This run uses the ASAP7 PDK with modified .lib files. The gates' delay, capacitance and power values were changed, so the results differ from those of the original ASAP7. The other PDK files (.lef, .gds, wire RC) are unchanged.

**src/rtl/tx_rd_req_trigger.sv**
```systemverilog
// TX host-read trigger: decides when to issue host memory-read requests that pull packets into the TX buffer.
// Define TX_RD_REQ_STATS_EN to build the request/qword statistics counters.
module tx_rd_req_trigger #(
    parameter int unsigned BUF_AW          = 10,
    parameter int unsigned MAX_QW          = 16,
    parameter int unsigned MAX_OUTSTANDING = 4,
    parameter int unsigned TIMEOUT_CYCLES  = 'h10000
) (
    input  logic              clk,
    input  logic              reset_n,
    input  logic              doorbell_valid,
    input  logic [18:0]       doorbell_qw,
    input  logic [BUF_AW-1:0] buf_commited_rd_addr,
    output logic              rd_req,
    input  logic              rd_req_ack,
    output logic [4:0]        rd_qwords,
    output logic [18:0]       rd_host_offset,
    output logic [BUF_AW-1:0] rd_buf_addr,
    input  logic              cpl_done,
    output logic              change_huge_page,
    input  logic              change_huge_page_ack,
    output logic [31:0]       stat_reqs,
    output logic [31:0]       stat_qwords
);

    localparam logic [18:0] PAGE_QW = 19'h40000;
    localparam int unsigned TW = $clog2(TIMEOUT_CYCLES + 1);
    localparam int unsigned OW = $clog2(MAX_OUTSTANDING + 1);

    typedef enum logic [2:0] {StIdle, StReq, StUpdate, StHpWait, StHpChg} state_e;

    state_e            state_q;
    logic [18:0]       host_prod_q;
    logic [18:0]       host_cons_q;
    logic [BUF_AW-1:0] buf_wr_ptr_q;
    logic [OW-1:0]     outstanding_q;
    logic [18:0]       pending_q;
    logic [BUF_AW-1:0] free_q;
    logic [TW-1:0]     idle_cnt_q;
    logic              stale_q;

    logic timeout;
    logic can_issue;
    logic full_ok;
    logic short_ok;
    logic upd;

    always_comb begin
        timeout   = (idle_cnt_q == TW'(TIMEOUT_CYCLES));
        can_issue = (outstanding_q < OW'(MAX_OUTSTANDING));
        full_ok   = (32'(pending_q) >= MAX_QW) && (32'(free_q) >= MAX_QW);
        short_ok  = (pending_q != '0) && timeout && (32'(free_q) >= 32'(pending_q));
        upd       = (state_q == StUpdate);
    end

    // pending/free lag host_cons/buf_wr_ptr by one cycle; stale_q blocks decisions on old values
    always_ff @(posedge clk or negedge reset_n) begin
        if (!reset_n) begin
            pending_q     <= '0;
            free_q        <= '0;
            idle_cnt_q    <= '0;
            outstanding_q <= '0;
        end else begin
            pending_q <= host_prod_q - host_cons_q;
            free_q    <= buf_commited_rd_addr - buf_wr_ptr_q - BUF_AW'(1);
            if (state_q != StIdle) begin
                idle_cnt_q <= '0;
            end else if (!timeout) begin
                idle_cnt_q <= idle_cnt_q + TW'(1);
            end
            if (upd && !cpl_done) begin
                outstanding_q <= outstanding_q + OW'(1);
            end else if (!upd && cpl_done && outstanding_q != '0) begin
                outstanding_q <= outstanding_q - OW'(1);
            end
        end
    end

    always_ff @(posedge clk or negedge reset_n) begin
        if (!reset_n) begin
            state_q          <= StIdle;
            host_prod_q      <= '0;
            host_cons_q      <= '0;
            buf_wr_ptr_q     <= '0;
            stale_q          <= 1'b0;
            rd_req           <= 1'b0;
            rd_qwords        <= '0;
            rd_host_offset   <= '0;
            rd_buf_addr      <= '0;
            change_huge_page <= 1'b0;
        end else begin
            stale_q <= 1'b0;
            if (doorbell_valid) begin
                host_prod_q <= doorbell_qw;
            end
            unique case (state_q)
                StIdle: begin
                    if (stale_q) begin
                        state_q <= StIdle;
                    end else if (host_cons_q == PAGE_QW) begin
                        state_q <= StHpWait;
                    end else if (can_issue && (full_ok || short_ok)) begin
                        rd_req         <= 1'b1;
                        rd_qwords      <= full_ok ? 5'(MAX_QW) : pending_q[4:0];
                        rd_host_offset <= host_cons_q;
                        rd_buf_addr    <= buf_wr_ptr_q;
                        state_q        <= StReq;
                    end
                end
                StReq: begin
                    if (rd_req_ack) begin
                        rd_req  <= 1'b0;
                        state_q <= StUpdate;
                    end
                end
                StUpdate: begin
                    host_cons_q  <= host_cons_q + 19'(rd_qwords);
                    buf_wr_ptr_q <= buf_wr_ptr_q + BUF_AW'(rd_qwords);
                    stale_q      <= 1'b1;
                    state_q      <= StIdle;
                end
                StHpWait: begin
                    if (outstanding_q == '0) begin
                        change_huge_page <= 1'b1;
                        state_q          <= StHpChg;
                    end
                end
                StHpChg: begin
                    if (change_huge_page_ack) begin
                        change_huge_page <= 1'b0;
                        host_cons_q      <= '0;
                        host_prod_q      <= '0;
                        stale_q          <= 1'b1;
                        state_q          <= StIdle;
                    end
                end
                default: state_q <= StIdle;
            endcase
        end
    end

`ifdef TX_RD_REQ_STATS_EN
    always_ff @(posedge clk or negedge reset_n) begin
        if (!reset_n) begin
            stat_reqs   <= '0;
            stat_qwords <= '0;
        end else if (upd) begin
            stat_reqs   <= stat_reqs + 32'd1;
            stat_qwords <= stat_qwords + 32'(rd_qwords);
        end
    end
`else
    assign stat_reqs   = '0;
    assign stat_qwords = '0;
`endif

endmodule

```
**config.mk**
```make
export PLATFORM = asap7
export DESIGN_NAME = tx_rd_req_trigger
export DESIGN_NICKNAME = d
export VERILOG_FILES = /design/src/rtl/tx_rd_req_trigger.sv
export SDC_FILE = /design/constraint.sdc
export NUM_CORES = 1
export LEC_CHECK = 0
export BUFFER_PORTS_ARGS = -buffer_cell BUFx2_ASAP7_75t_R
export CORE_MARGIN = 1.5
export CORE_UTILIZATION = 53
export CORNER = TC
export DETAILED_ROUTE_END_ITERATION = 12
export PLACE_DENSITY = 0.86
export SLEW_MARGIN = 20
export SYNTH_ARGS = -nofsm -noshare
export SYNTH_HDL_FRONTEND = slang
export SYNTH_SLANG_ARGS = --single-unit
export TC_NLDM_LIB_FILES = /design/modified/asap7sc7p5t_AO_RVT_TT_nldm_211120.lib /design/modified/asap7sc7p5t_INVBUF_RVT_TT_nldm_220122.lib /design/modified/asap7sc7p5t_OA_RVT_TT_nldm_211120.lib /design/modified/asap7sc7p5t_SIMPLE_RVT_TT_nldm_211120.lib /design/modified/asap7sc7p5t_SEQ_RVT_TT_nldm_220123.lib
```
**constraint.sdc**
```tcl
# times in ps, capacitances in fF
create_clock -name clk -period 520 [get_ports clk]
set_input_delay 104 -clock clk [delete_from_list [all_inputs] [get_ports clk]]
set_output_delay 104 -clock clk [all_outputs]
set_load 1 [all_outputs]
```
**asap7_excerpts/config.mk**
```make
# Excerpt of asap7/config.mk
# A value set with ?= is a default, which the design's own settings replace.
export DONT_USE_CELLS          = *x1p*_ASAP7* *xp*_ASAP7*
export DONT_USE_CELLS          += SDF* ICG*
export PLACE_DENSITY ?= 0.60
export MIN_ROUTING_LAYER       ?= M2
export MIN_CLK_ROUTING_LAYER   ?= M4
export MAX_ROUTING_LAYER       ?= M7
```
**asap7_excerpts/tech.lef**
```lef
# Excerpt of asap7/lef/asap7_tech_1x_201209.lef
LAYER M1
  TYPE ROUTING ;
  DIRECTION VERTICAL ;
  PITCH 0.036 ;
  WIDTH 0.018 ;
END M1
LAYER M2
  TYPE ROUTING ;
  DIRECTION HORIZONTAL ;
  WIDTH 0.018 ;
  PITCH 0.045 0.036 ;
END M2
LAYER M3
  TYPE ROUTING ;
  DIRECTION VERTICAL ;
  PITCH 0.036 ;
  WIDTH 0.018 ;
END M3
LAYER M4
  TYPE ROUTING ;
  DIRECTION HORIZONTAL ;
  PITCH 0.048 ;
  WIDTH 0.024 ;
END M4
LAYER M5
  TYPE ROUTING ;
  DIRECTION VERTICAL ;
  PITCH 0.048 ;
  WIDTH 0.024 ;
END M5
LAYER M6
  TYPE ROUTING ;
  DIRECTION HORIZONTAL ;
  PITCH 0.064 ;
  WIDTH 0.032 ;
END M6
LAYER M7
  TYPE ROUTING ;
  DIRECTION VERTICAL ;
  PITCH 0.064 ;
  WIDTH 0.032 ;
  TYPE ROUTING ;
  DIRECTION VERTICAL ;
END M7
# Excerpt of asap7/lef/asap7sc7p5t_28_R_1x_220121a.lef
SITE asap7sc7p5t
  CLASS CORE ;
  SIZE 0.054 BY 0.270 ;
END asap7sc7p5t
```
**asap7_excerpts/setRC.tcl**
```tcl
# Excerpt of asap7/setRC.tcl
# Resistance in kohm and capacitance in fF, per um of wire. Final timing uses extracted values instead.
set_layer_rc -layer M2 -resistance 4.62311E-02 -capacitance 1.84542E-01
set_layer_rc -layer M3 -resistance 3.63251E-02 -capacitance 1.53955E-01
set_layer_rc -layer M4 -resistance 2.03083E-02 -capacitance 1.89434E-01
set_layer_rc -layer M5 -resistance 1.93005E-02 -capacitance 1.71593E-01
set_layer_rc -layer M6 -resistance 1.18619E-02 -capacitance 1.76146E-01
set_layer_rc -layer M7 -resistance 1.25311E-02 -capacitance 1.47030E-01
set_wire_rc -signal -resistance 3.23151E-02 -capacitance 1.73323E-01
set_wire_rc -clock -resistance 5.13971E-02 -capacitance 1.44549E-01
```
**asap7_excerpts/modified/cells.lib**
```liberty
/* modified .lib (not the original values) */
/* An excerpt, not the whole library; the values are the modified ones that the flow read. It holds,
   for a selection of cell families, the type with the most total area after synthesis. It also
   covers part of the worst setup path after layout. Some of that path's arcs have their delay
   table, with only the index points near the path's slews and loads. Of an arc's conditions, only
   those that set its delay on the path are kept. Further tables are examples, with their first few
   index points only. Units and nominal conditions, the same in each file, are given once.
   Everything else is left out. */
/* /design/modified/asap7sc7p5t_AO_RVT_TT_nldm_211120.lib (modified) */
library (asap7sc7p5t_AO_RVT_TT_nldm_211120) {
  delay_model : table_lookup;
  capacitive_load_unit (1,ff);
  leakage_power_unit : "1pW";
  time_unit : "1ps";
  voltage_unit : "1V";
  input_threshold_pct_fall : 50;
  input_threshold_pct_rise : 50;
  nom_voltage : 0.7;
  output_threshold_pct_fall : 50;
  output_threshold_pct_rise : 50;
  slew_lower_threshold_pct_fall : 10;
  slew_lower_threshold_pct_rise : 10;
  slew_upper_threshold_pct_fall : 90;
  slew_upper_threshold_pct_rise : 90;
  lu_table_template (delay_template_7x7_x1) {
    variable_1 : input_net_transition;
    variable_2 : total_output_net_capacitance;
  }
  cell (AO21x1_ASAP7_75t_R) {
    area : 0.08748;
    leakage_power () {
      value : 54.5999;
    }
    pin (Y) {
      direction : output;
      function : "(A1 * A2) + (B)";
    }
    pin (A1) {
      direction : input;
      capacitance : 0.517103;
    }
    pin (A2) {
      direction : input;
      capacitance : 0.530119;
    }
    pin (B) {
      direction : input;
      capacitance : 0.530785;
    }
  }
  cell (AO222x2_ASAP7_75t_R) {
    area : 0.17496;
    pin (Y) {
      direction : output;
      function : "(A1 * A2) + (B1 * B2) + (C1 * C2)";
      timing () {
        related_pin : "B1";
        timing_sense : positive_unate;
        timing_type : combinational;
        when : "(A1 * !A2 * B2 * C1 * !C2)";
        cell_rise (delay_template_7x7_x1) {
          index_1 ("20, 40");
          index_2 ("1.44, 2.88, 5.76");
          values ( \
            "26.2068, 29.7686, 35.7195", \
            "31.5613, 35.1217, 41.1262" \
          );
        }
      }
    }
    pin (A1) {
      direction : input;
      capacitance : 0.509602;
    }
    pin (A2) {
      direction : input;
      capacitance : 0.478639;
    }
    pin (B1) {
      direction : input;
      capacitance : 0.50629;
    }
    pin (B2) {
      direction : input;
      capacitance : 0.464113;
    }
    pin (C1) {
      direction : input;
      capacitance : 0.547904;
    }
    pin (C2) {
      direction : input;
      capacitance : 0.507582;
    }
  }
}
/* /design/modified/asap7sc7p5t_INVBUF_RVT_TT_nldm_220122.lib (modified) */
library (asap7sc7p5t_INVBUF_RVT_TT_nldm_211120) {
  lu_table_template (delay_template_7x7_x1) {
    variable_1 : input_net_transition;
    variable_2 : total_output_net_capacitance;
  }
  power_lut_template (power_template_7x7_x1) {
    variable_1 : input_transition_time;
    variable_2 : total_output_net_capacitance;
  }
  cell (BUFx2_ASAP7_75t_R) {
    area : 0.0729;
    leakage_power () {
      value : 84.5841;
    }
    pin (Y) {
      direction : output;
      function : "A";
      timing () {
        related_pin : "A";
        timing_sense : positive_unate;
        timing_type : combinational;
        cell_rise (delay_template_7x7_x1) {
          index_1 ("5, 10, 20");
          index_2 ("1.44, 2.88");
          values ( \
            "18.5102, 22.1343", \
            "20.4533, 24.0012", \
            "23.9843, 27.5562" \
          );
        }
      }
      internal_power () {
        related_pin : "A";
        rise_power (power_template_7x7_x1) {
          index_1 ("5, 10, 20");
          index_2 ("1.44, 2.88");
          values ( \
            "0.234621, 0.24584", \
            "0.2297, 0.239988", \
            "0.219457, 0.226025" \
          );
        }
      }
    }
    pin (A) {
      direction : input;
      capacitance : 0.630449;
    }
  }
  cell (INVx1_ASAP7_75t_R) {
    area : 0.04374;
    leakage_power () {
      value : 21.4867;
    }
    pin (Y) {
      direction : output;
      function : "!A";
      timing () {
        related_pin : "A";
        timing_sense : negative_unate;
        timing_type : combinational;
        cell_fall (delay_template_7x7_x1) {
          index_1 ("20, 40, 80, 160");
          index_2 ("0.72, 1.44");
          values ( \
            "7.68064, 10.1645", \
            "10.0844, 13.5452", \
            "13.1917, 18.0256", \
            "17.1141, 23.7416" \
          );
        }
      }
    }
    pin (A) {
      direction : input;
      capacitance : 0.737714;
    }
  }
}
/* /design/modified/asap7sc7p5t_OA_RVT_TT_nldm_211120.lib (modified) */
library (asap7sc7p5t_OA_RVT_TT_nldm_211120) {
  lu_table_template (delay_template_7x7_x1) {
    variable_1 : input_net_transition;
    variable_2 : total_output_net_capacitance;
  }
  cell (OA21x2_ASAP7_75t_R) {
    area : 0.10206;
    leakage_power () {
      value : 119.141;
    }
    pin (Y) {
      direction : output;
      function : "(A1 * B) + (A2 * B)";
    }
    pin (A1) {
      direction : input;
      capacitance : 0.521403;
    }
    pin (A2) {
      direction : input;
      capacitance : 0.549798;
    }
    pin (B) {
      direction : input;
      capacitance : 0.538295;
    }
  }
  cell (OA22x2_ASAP7_75t_R) {
    area : 0.1458;
    pin (Y) {
      direction : output;
      function : "(A1 * B1) + (A1 * B2) + (A2 * B1) + (A2 * B2)";
      timing () {
        related_pin : "A2";
        timing_sense : positive_unate;
        timing_type : combinational;
        when : "(!A1 * B1 * !B2)";
        cell_rise (delay_template_7x7_x1) {
          index_1 ("20, 40");
          index_2 ("1.44, 2.88");
          values ( \
            "29.3655, 33.4504", \
            "35.605, 39.755" \
          );
        }
      }
    }
    pin (A1) {
      direction : input;
      capacitance : 0.514401;
    }
    pin (A2) {
      direction : input;
      capacitance : 0.550711;
    }
    pin (B1) {
      direction : input;
      capacitance : 0.470143;
    }
    pin (B2) {
      direction : input;
      capacitance : 0.521379;
    }
  }
}
/* /design/modified/asap7sc7p5t_SIMPLE_RVT_TT_nldm_211120.lib (modified) */
library (asap7sc7p5t_SIMPLE_RVT_TT_nldm_211120) {
  lu_table_template (delay_template_7x7_x1) {
    variable_1 : input_net_transition;
    variable_2 : total_output_net_capacitance;
  }
  power_lut_template (power_template_7x7_x1) {
    variable_1 : input_transition_time;
    variable_2 : total_output_net_capacitance;
  }
  cell (AND2x2_ASAP7_75t_R) {
    area : 0.08748;
    leakage_power () {
      value : 62.9101;
    }
    pin (Y) {
      direction : output;
      function : "(A * B)";
    }
    pin (A) {
      direction : input;
      capacitance : 0.565491;
    }
    pin (B) {
      direction : input;
      capacitance : 0.615797;
    }
  }
  cell (AND4x1_ASAP7_75t_R) {
    area : 0.10206;
    pin (Y) {
      direction : output;
      function : "(A * B * C * D)";
      timing () {
        related_pin : "C";
        timing_sense : positive_unate;
        timing_type : combinational;
        cell_rise (delay_template_7x7_x1) {
          index_1 ("10, 20, 40");
          index_2 ("1.44, 2.88");
          values ( \
            "40.1288, 48.2969", \
            "42.2598, 50.4199", \
            "46.2156, 54.4174" \
          );
        }
      }
    }
    pin (A) {
      direction : input;
      capacitance : 0.695705;
    }
    pin (B) {
      direction : input;
      capacitance : 0.64645;
    }
    pin (C) {
      direction : input;
      capacitance : 0.642686;
    }
    pin (D) {
      direction : input;
      capacitance : 0.664301;
    }
  }
  cell (MAJx2_ASAP7_75t_R) {
    area : 0.13122;
    leakage_power () {
      value : 80.6228;
    }
    pin (Y) {
      direction : output;
      function : "(A * B) + (A * C) + (B * C)";
      timing () {
        related_pin : "B";
        timing_sense : positive_unate;
        timing_type : combinational;
        when : "(A * !C)";
        cell_fall (delay_template_7x7_x1) {
          index_1 ("5, 10, 20");
          index_2 ("1.44, 2.88, 5.76");
          values ( \
            "18.1448, 20.3945, 24.0852", \
            "18.9165, 21.1442, 24.8281", \
            "20.7189, 22.9579, 26.6326" \
          );
        }
      }
    }
    pin (A) {
      direction : input;
      capacitance : 0.669332;
    }
    pin (B) {
      direction : input;
      capacitance : 1.26304;
    }
    pin (C) {
      direction : input;
      capacitance : 1.07409;
    }
  }
  cell (NAND2x1_ASAP7_75t_R) {
    area : 0.08748;
    leakage_power () {
      value : 62.9525;
    }
    pin (Y) {
      direction : output;
      function : "(!A) + (!B)";
      timing () {
        related_pin : "A";
        timing_sense : negative_unate;
        timing_type : combinational;
        cell_rise (delay_template_7x7_x1) {
          index_1 ("5, 10");
          index_2 ("0.72, 1.44");
          values ( \
            "7.1602, 9.2055", \
            "8.34382, 10.4563" \
          );
        }
      }
    }
    pin (A) {
      direction : input;
      capacitance : 1.31694;
    }
    pin (B) {
      direction : input;
      capacitance : 1.31714;
    }
  }
  cell (NOR2x1_ASAP7_75t_R) {
    area : 0.08748;
    leakage_power () {
      value : 56.6233;
    }
    pin (Y) {
      direction : output;
      function : "(!A * !B)";
      timing () {
        related_pin : "A";
        timing_sense : negative_unate;
        timing_type : combinational;
        cell_rise (delay_template_7x7_x1) {
          index_1 ("5, 10, 20");
          index_2 ("0.72, 1.44");
          values ( \
            "8.35653, 10.8827", \
            "9.71036, 12.2565", \
            "11.8598, 14.693" \
          );
        }
      }
    }
    pin (A) {
      direction : input;
      capacitance : 1.00136;
    }
    pin (B) {
      direction : input;
      capacitance : 1.01718;
    }
  }
  cell (OR2x2_ASAP7_75t_R) {
    area : 0.08748;
    leakage_power () {
      value : 73.5911;
    }
    pin (Y) {
      direction : output;
      function : "(A) + (B)";
    }
    pin (A) {
      direction : input;
      capacitance : 0.643531;
    }
    pin (B) {
      direction : input;
      capacitance : 0.66137;
    }
  }
  cell (OR3x1_ASAP7_75t_R) {
    area : 0.08748;
    pin (Y) {
      direction : output;
      function : "(A) + (B) + (C)";
      timing () {
        related_pin : "B";
        timing_sense : positive_unate;
        timing_type : combinational;
        cell_fall (delay_template_7x7_x1) {
          index_1 ("10, 20");
          index_2 ("1.44, 2.88");
          values ( \
            "32.7993, 38.8559", \
            "35.2443, 41.2974" \
          );
        }
      }
    }
    pin (A) {
      direction : input;
      capacitance : 0.751216;
    }
    pin (B) {
      direction : input;
      capacitance : 0.702389;
    }
    pin (C) {
      direction : input;
      capacitance : 0.702752;
    }
  }
  cell (TIEHIx1_ASAP7_75t_R) {
    area : 0.04374;
    leakage_power () {
      value : 0.561173;
    }
    pin (H) {
      direction : output;
      function : "1";
    }
  }
  cell (XNOR2x2_ASAP7_75t_R) {
    area : 0.16038;
    leakage_power () {
      value : 137.191;
    }
    pin (Y) {
      direction : output;
      function : "(A * B) + (!A * !B)";
      timing () {
        related_pin : "B";
        timing_sense : negative_unate;
        timing_type : combinational;
        when : "!A";
        cell_rise (delay_template_7x7_x1) {
          index_1 ("5, 10");
          index_2 ("1.44, 2.88, 5.76");
          values ( \
            "23.6888, 26.4629, 31.5085", \
            "24.9794, 27.735, 32.7816" \
          );
        }
      }
      internal_power () {
        related_pin : "B";
        when : "!A";
        rise_power (power_template_7x7_x1) {
          index_1 ("5, 10");
          index_2 ("1.44, 2.88, 5.76");
          values ( \
            "0.558248, 0.567183, 0.575963", \
            "0.553734, 0.562299, 0.570758" \
          );
        }
      }
    }
    pin (A) {
      direction : input;
      capacitance : 0.972655;
    }
    pin (B) {
      direction : input;
      capacitance : 0.940348;
    }
  }
}
/* /design/modified/asap7sc7p5t_SEQ_RVT_TT_nldm_220123.lib (modified) */
library (asap7sc7p5t_SEQ_RVT_TT_nldm_220123) {
  lu_table_template (delay_template_7x7) {
    variable_1 : input_net_transition;
    variable_2 : total_output_net_capacitance;
  }
  power_lut_template (passive_power_template_7x1) {
    variable_1 : input_transition_time;
  }
  cell (DFFASRHQNx1_ASAP7_75t_R) {
    area : 0.37908;
    leakage_power () {
      value : 106.765;
    }
    pin (QN) {
      direction : output;
      function : "IQN";
      timing () {
        related_pin : "CLK";
        timing_sense : non_unate;
        timing_type : rising_edge;
        cell_rise (delay_template_7x7) {
          index_1 ("10, 20");
          index_2 ("1.44, 2.88, 5.76");
          values ( \
            "42.4828, 48.7132, 59.012", \
            "44.9449, 51.1685, 61.4638" \
          );
        }
      }
    }
    pin (CLK) {
      direction : input;
      capacitance : 0.555479;
      internal_power () {
        when : "(!D * !RESETN * !SETN * !QN)";
        rise_power (passive_power_template_7x1) {
          index_1 ("5, 10, 20");
          values ( \
            "0.309736, 0.306365, 0.300704" \
          );
        }
      }
    }
    pin (D) {
      direction : input;
      capacitance : 0.674015;
    }
    pin (RESETN) {
      direction : input;
      capacitance : 0.887748;
    }
    pin (SETN) {
      direction : input;
      capacitance : 1.29534;
    }
    ff (IQN,IQNN) {
      clear : "!SETN";
      clocked_on : "CLK";
      next_state : "!D";
      preset : "!RESETN";
    }
  }
}
```
(results with the modified .lib)
# After elaboration in Yosys (flattened, before gate mapping)
# Cells that the tools add are included.
[totals]
inputBits = 35
out_inout_bits = 100
word_cells = 93
ff_bits = 137
[op_classes]
n_mux = 27
eq_ne = 14
n_reduce_logical = 24
n_lt_le_gt_ge = 4
bitwise_logic = 2
add_sub_neg = 8
[op_table]
columns = ["operator", "n"]
rows = [
  ["$mux W19", 4],
  ["$pmux W19 S2", 1],
  ["$mux W17", 2],
  ["$mux W3", 8],
  ["$add A19 B5 Y19", 1],
  ["$eq A19 B19 Y1 const B", 1],
  ["$ge A10 B19 Y1", 1],
  ["$ge A19 B5 Y1 const B", 1],
  ["$reduce_bool A19 Y1", 1],
  ["$sub A19 B19 Y19", 1],
  ["$add A17 B1 Y17 const B", 1],
  ["$eq A17 B17 Y1 const B", 1],
  ["$ne A2 B2 Y1 const B", 6],
  ["$pmux W3 S4", 1],
  ["$add A10 B5 Y10", 1],
  ["$ge A10 B5 Y1 const B", 1],
  ["$sub A10 B1 Y10 const B", 1],
  ["$sub A10 B10 Y10", 1],
  ["$reduce_and A4 Y1", 2],
  ["$reduce_bool A2 Y1", 4],
  ["$logic_and A1 B1 Y1", 7],
  ["$mux W1", 7],
  ["$eq A3 B2 Y1 const B", 2],
  ["$logic_not A3 Y1", 2],
  ["other kinds (16)", 21],
]

# Depth between registers and ports, before layout
[logic_depth]
ltp_word = 9
mapped_depth = 16
ltp_nobuf = 16

# Least setup slack after synthesis
# OpenSTA, ideal clock, no wires.
[synth_path]
kind = "reg2reg"
startpoint = "reg idle_cnt_q[0]"
endpoint = "reg idle_cnt_q[16]"
required_ps = 503.6
setup_time_ps = 16.4
path_stages_with_launch = 11
setup_slack_ps = 74.0
synth_period_minus_slack_ps = 446.0
arrival_ps = 429.6
path_buffers = 0
path_cell_list = "DFFASRHQNx1 -> OR4x2 -> OR3x2 -> OR2x2 -> OR3x2 -> OR2x6 -> OR3x2 -> OR2x2 -> OR3x2 -> OAI21x1 -> AND3x2"
[synth_via]
elab_chain_cells = 3
word_cells_on_any_way = 5
cone_classes = "1 x add/sub; 2 x eq/ne; 2 x mux"
[synth_lines]
columns = ["item", "line_no", "text"]
rows = [
  ["from (decl)", "39", "logic [TW-1:0] idle_cnt_q;"],
  ["from (signal assigned)", "69", "idle_cnt_q <= idle_cnt_q + TW'(1);"],
  ["$add A17 B1 Y17", "69", ""],
  ["$mux W17", "68", "end else if (!timeout) begin"],
  ["$mux W17", "66", "if (state_q != StIdle) begin"],
]
# Several ways; a longest one is shown, not always the timed one. The select of a mux whose other input is x is not followed.
# A chain may end at the register's enable or synchronous reset.

# Final worst setup path
[layout_path]
startpoint = "reg host_cons_q[0]"
endpoint = "reg pending_q[17]"
[layout_via]
elab_chain_cells = 1
[layout_lines]
columns = ["item", "line_no", "text"]
rows = [
  ["from (decl)", "34", "logic [18:0] host_cons_q;"],
  ["from (signal assigned)", "117", "host_cons_q <= host_cons_q + 19'(rd_qwords);"],
  ["$sub A19 B19 Y19", "64", "pending_q <= host_prod_q - host_cons_q;"],
  ["to (signal assigned)", "64", ""],
  ["to (decl)", "37", "logic [18:0] pending_q;"],
]
# Every way passes these cells.

# Cells and area after synthesis, for the excerpt's cell types
[synth_cell_usage]
columns = ["lib_cell", "n", "total_area_um2"]
rows = [
  ["DFFASRHQNx1", 137, 51.934],
  ["BUFx2", 105, 7.654],
  ["XNOR2x2", 39, 6.255],
  ["INVx1", 108, 4.724],
  ["NAND2x1", 51, 4.461],
  ["OA21x2", 36, 3.674],
  ["MAJx2", 27, 3.543],
  ["AND2x2", 36, 3.149],
  ["OR2x2", 34, 2.974],
  ["AO21x1", 25, 2.187],
  ["OR3x1", 24, 2.100],
  ["NOR2x1", 16, 1.400],
  ["AND4x1", 12, 1.225],
  ["OA22x2", 3, 0.437],
  ["AO222x2", 1, 0.175],
  ["TIEHIx1", 1, 0.044],
  ["other types (20)", 155, 19.639],
  ["total", 810, 115.576],
]

# Slew, load and delay along the final worst setup path
# Loads are pin plus wire capacitance. Wire resistance can move a delay away from a plain table lookup.
[layout_path_start]
kind = "reg2reg"
launch_clk_at_ps = 101.9
[layout_arcs]
columns = ["lib_cell", "pins", "edges", "wire_delay_in_ps", "input_slew_ps", "fanout", "load_fF", "arc_delay_ps"]
rows = [
  ["DFFASRHQNx1", "CLK -> QN", "rise -> rise", 0.0, 19.0, 5, 4.13, 55.3],
  ["INVx1", "A -> Y", "rise -> fall", 0.2, 37.5, 2, 1.35, 12.7],
  ["AND2x2", "A -> Y", "fall -> fall", 0.1, 13.9, 1, 1.83, 28.0],
  ["FAx1", "CI -> CON", "fall -> rise", 0.2, 13.7, 2, 2.91, 24.3],
  ["INVx1", "A -> Y", "rise -> fall", 0.3, 44.6, 1, 1.34, 13.5],
  ["MAJx2", "B -> Y", "fall -> fall", 0.1, 15.0, 2, 1.17, 19.4],
  ["AO21x1", "A2 -> Y", "fall -> fall", 0.1, 7.1, 1, 1.79, 20.6],
  ["FAx1", "CI -> CON", "fall -> rise", 0.1, 15.0, 3, 2.35, 21.8],
  ["OA22x2", "A2 -> Y", "rise -> rise", 0.2, 38.9, 2, 1.18, 34.5],
  ["AO221x1", "B2 -> Y", "rise -> rise", 0.1, 13.1, 3, 2.62, 29.2],
  ["AO222x2", "B1 -> Y", "rise -> rise", 0.3, 26.3, 2, 2.12, 29.5],
  ["AND4x1", "C -> Y", "rise -> rise", 0.2, 15.2, 2, 1.88, 43.6],
  ["AOI211x1", "C -> Y", "rise -> fall", 0.3, 30.0, 1, 0.85, 12.8],
  ["OR3x1", "B -> Y", "fall -> fall", 0.1, 19.5, 2, 2.20, 38.2],
  ["MAJx2", "C -> Y", "fall -> fall", 0.2, 22.9, 1, 1.13, 19.9],
  ["MAJx2", "C -> Y", "fall -> fall", 0.1, 7.2, 1, 0.92, 16.7],
  ["XNOR2x2", "B -> Y", "fall -> rise", 0.1, 6.7, 1, 0.82, 22.9],
]
[layout_path_end]
arrival_ps = 547.3
required_ps = 601.6
setup_slack_ps = 54.3

(results with the modified .lib)
==> results.toml <==
[cts]
hold_buffers = 0
cts_buffer_depth = 2
postCtsSetupBuffers = 0
insertion_delay_ps = 102
root_buffer = "BUFx4"
post_cts_resized = 0
htreeDepth = 4
cts_sinks = 137
cts_tree = "done"
cts_buffers = 17
path_clk_slew_ps = 19

[timing]
slew_viol_final = 0
fmax_mhz = 2150
setup_tns_ps = 0
period_needed_ps = 466
setup_violations = 0
holdWs_ps = 29.4
worst_pin_slew_ps = 238
min_period_over_period = 0.896
rsz0062_at_grt = "false"
slew_headroom = 0.256
finalHoldViolCount = 0
skew_ps = 10.7

[final_layout]
nNetsFinal = 1047
area_growth_pct = 12.9
drive_above_1_share = 0.336
multi_input_area_sq_um = 51.2
finalNonFillerCells = 1120
diodes = 0
fillers = 1076
post-route-util = 0.607
seqCellArea_sq_um = 51.9

[routing]
routed_via_density = 6.63
drtAntennaViolNets = 0
drtIter0Drc = 217
post-route-drc-count = 0
drt-wirelength-per-cell_um = 1.88
dr.pass1.iters = 4
num_vias = 7428
finalWirelength_mm = 2.10

[setup_path]
cpLargestDelayFamily = "compound AO/OA/AOI/OAI gates"
path_cells = "INVx1, AND2x2, FAx1, INVx1, MAJx2, AO21x1, FAx1, OA22x2, AO221x1, AO222x2, AND4x1, AOI211x1, OR3x1, MAJx2, MAJx2, XNOR2x2"
timing.rr.end = "pending_q[17]"
critPathArrivalTime_ps = 547
endpoint_kind = "flip-flop"
slowest_delay_ps = 55
crit_path_frequent_cell = "MAJx2"
path_max_fanout = 5
start_kind = "flip-flop"
r2r_cells = 16
cp_slowest_cell = "DFFASRHQNx1"
path_buf_inv = 2
required_ps = 602
regToRegStartpoint = "host_cons_q[0]"
critPathKind = "flip-flop to flip-flop"
r2r_slack_ps = 54

[global_route]
grt_max_degree = 68
grt_pass1_wl_mm = 3.38
track_usage = 0.0810
grt.overflow.total = 0
grt_pass1_vias = 6855

[synth]
synth_area_leaders = "DFFASRHQNx1 45%, BUFx2 6.6%, XNOR2x2 5.4%"
syn_area_sq_um = 116
synth.top_cells.by_count = "137 x DFFASRHQNx1, 108 x INVx1, 105 x BUFx2"
avgSynthCellArea_sq_um = 0.143
synthCells = 810
synth-seq-cells = 137
synth_adder_area_share = 0.0518
synth.distinct_cells = 36
netlist.area_leader.share = 0.449
synth_top_cell_by_area = "DFFASRHQNx1"
synth_ff_type = "DFFASRHQNx1"
async_flop_share = 1.00
ys_seq_area_frac = 0.449
synth_xor_area_frac = 0.0833
synth_comb_area_leader = "simple AND/OR/NAND/NOR gates"
yosys_warnings = 1
synth.most_common_cell = "DFFASRHQNx1"
synth-simple-area-share = 0.177
synth-compound-area-share = 0.130

[place]
placed_cells = 1089
dp_hpwl_mm = 1.60
port_buffers = 70
gp_congestion = 0.568

[die]
fp.dieH_um = 17.8
num_rows = 54
initial_core_util = 0.538
pin_count = 135
die_w_um = 17.8
die_area_sq_um = 316
core_area_sq_um = 215

[job]
maxCapViolations = 0

[hold_path]
hold_path_class = "input pin to flip-flop"
hold_end = "free_q[1]"
holdCritStartpoint = "buf_commited_rd_addr[1]"
whs_path_depth = 3

[run_status]
outcome = "completed"

[power]
peakVddDrop_v = 0.00433
p_leak_nw = 42.7
power_density_nw_per_um2 = 14600
[sequential cells by signal (all words and copies together), names as in the netlist, 5 cells and up]
| signal | count |
|---|---|
| rd_buf_addr | 10 |
| rd_qwords | 5 |
| buf_wr_ptr_q | 10 |
| pending_q | 19 |
| idle_cnt_q | 17 |
| host_prod_q | 19 |
| free_q | 10 |
| rd_host_offset | 19 |
| host_cons_q | 19 |
[through the flow]
stage,total power [mW],instance area (sq um),setup slack (ps)
floorplan,1.42,124,74.0
global placement,1.52,126,54.3
detailed placement,1.53,126,49.7
CTS,1.91,131,56.8
global route,1.96,131,40.6
finish,1.91,131,54.3
[worst min-delay path, delay by kind of cell]
family                     cells  cell delay [ps]
adders and majority gates      1               10
buffers and inverters          2               26
[per-layer routing]
layer	part of all wire	GRT usage	up-vias	wire [um]
M2	0.36	0.185	4095	748
M3	0.51	0.163	513	1070
M1	-	-	2711	-
M7	0	0	-	0
M6	0	0	0	0
M4	0.10	0.0222	109	210
M5	0.038	0.0266	0	79
[report_power, final]
part | leakage [nW] | total (mW) | internal [mW] | switching, mW
clock network | 4.16 | 0.384 | 0.235 | 0.149
registers | 8.73 | 0.650 | 0.522 | 0.127
logic | 29.8 | 0.873 | 0.520 | 0.353
[final cells by class]
cell class | count | share of cell area
multi-input combinational | 458 | 0.392
tie | 201 | 0.0674
clock inverter | 8 | 0.00559
tap | 108 | 0.0241
clock buffer | 23 | 0.0322
inverter | 108 | 0.0362
timing repair buffer | 77 | 0.0446
sequential | 137 | 0.398
[layout by cell type (no fill, tap or decap), types with 16 or more instances in the layout]
cell and instances:
AND3x1 30, XOR2x2 21, OA21x2 36, OR3x1 24
TIELOx1 64, INVx1 108, BUFx2 70, AND2x2 36
NAND2x1 51, XNOR2x2 39, OR2x2 34, TIEHIx1 137
DFFASRHQNx1 137, MAJx2 27, OA211x2 23, BUFx10 18
OAI21x1 20, AO21x1 25, NOR2x1 16
[worst max-delay path by stage]
stage | startpoint | endpoint | cells past startpoint
2_1_floorplan | idle_cnt_q[0] | idle_cnt_q[16] | 10
3_3_place_gp | change_huge_page_ack | host_cons_q[17] | 12
3_5_place_dp | change_huge_page_ack | host_cons_q[17] | 12
4_1_cts | idle_cnt_q[0] | idle_cnt_q[15] | 10
5_1_grt | host_cons_q[0] | pending_q[17] | 16
6_report | host_cons_q[0] | pending_q[17] | 16
[kinds of logic (layout without fill, tap and decap cells)]
family,Yosys count,in the layout
AOI/OAI and AO/OA,133,133
adders and majority gates,39,39
and+or+nand+nor,226,226
xor gates and xnor gates,60,60
other,2,201
buffers and inverters,213,216
DFF,137,137
Power figures use the tool's default switching activity.
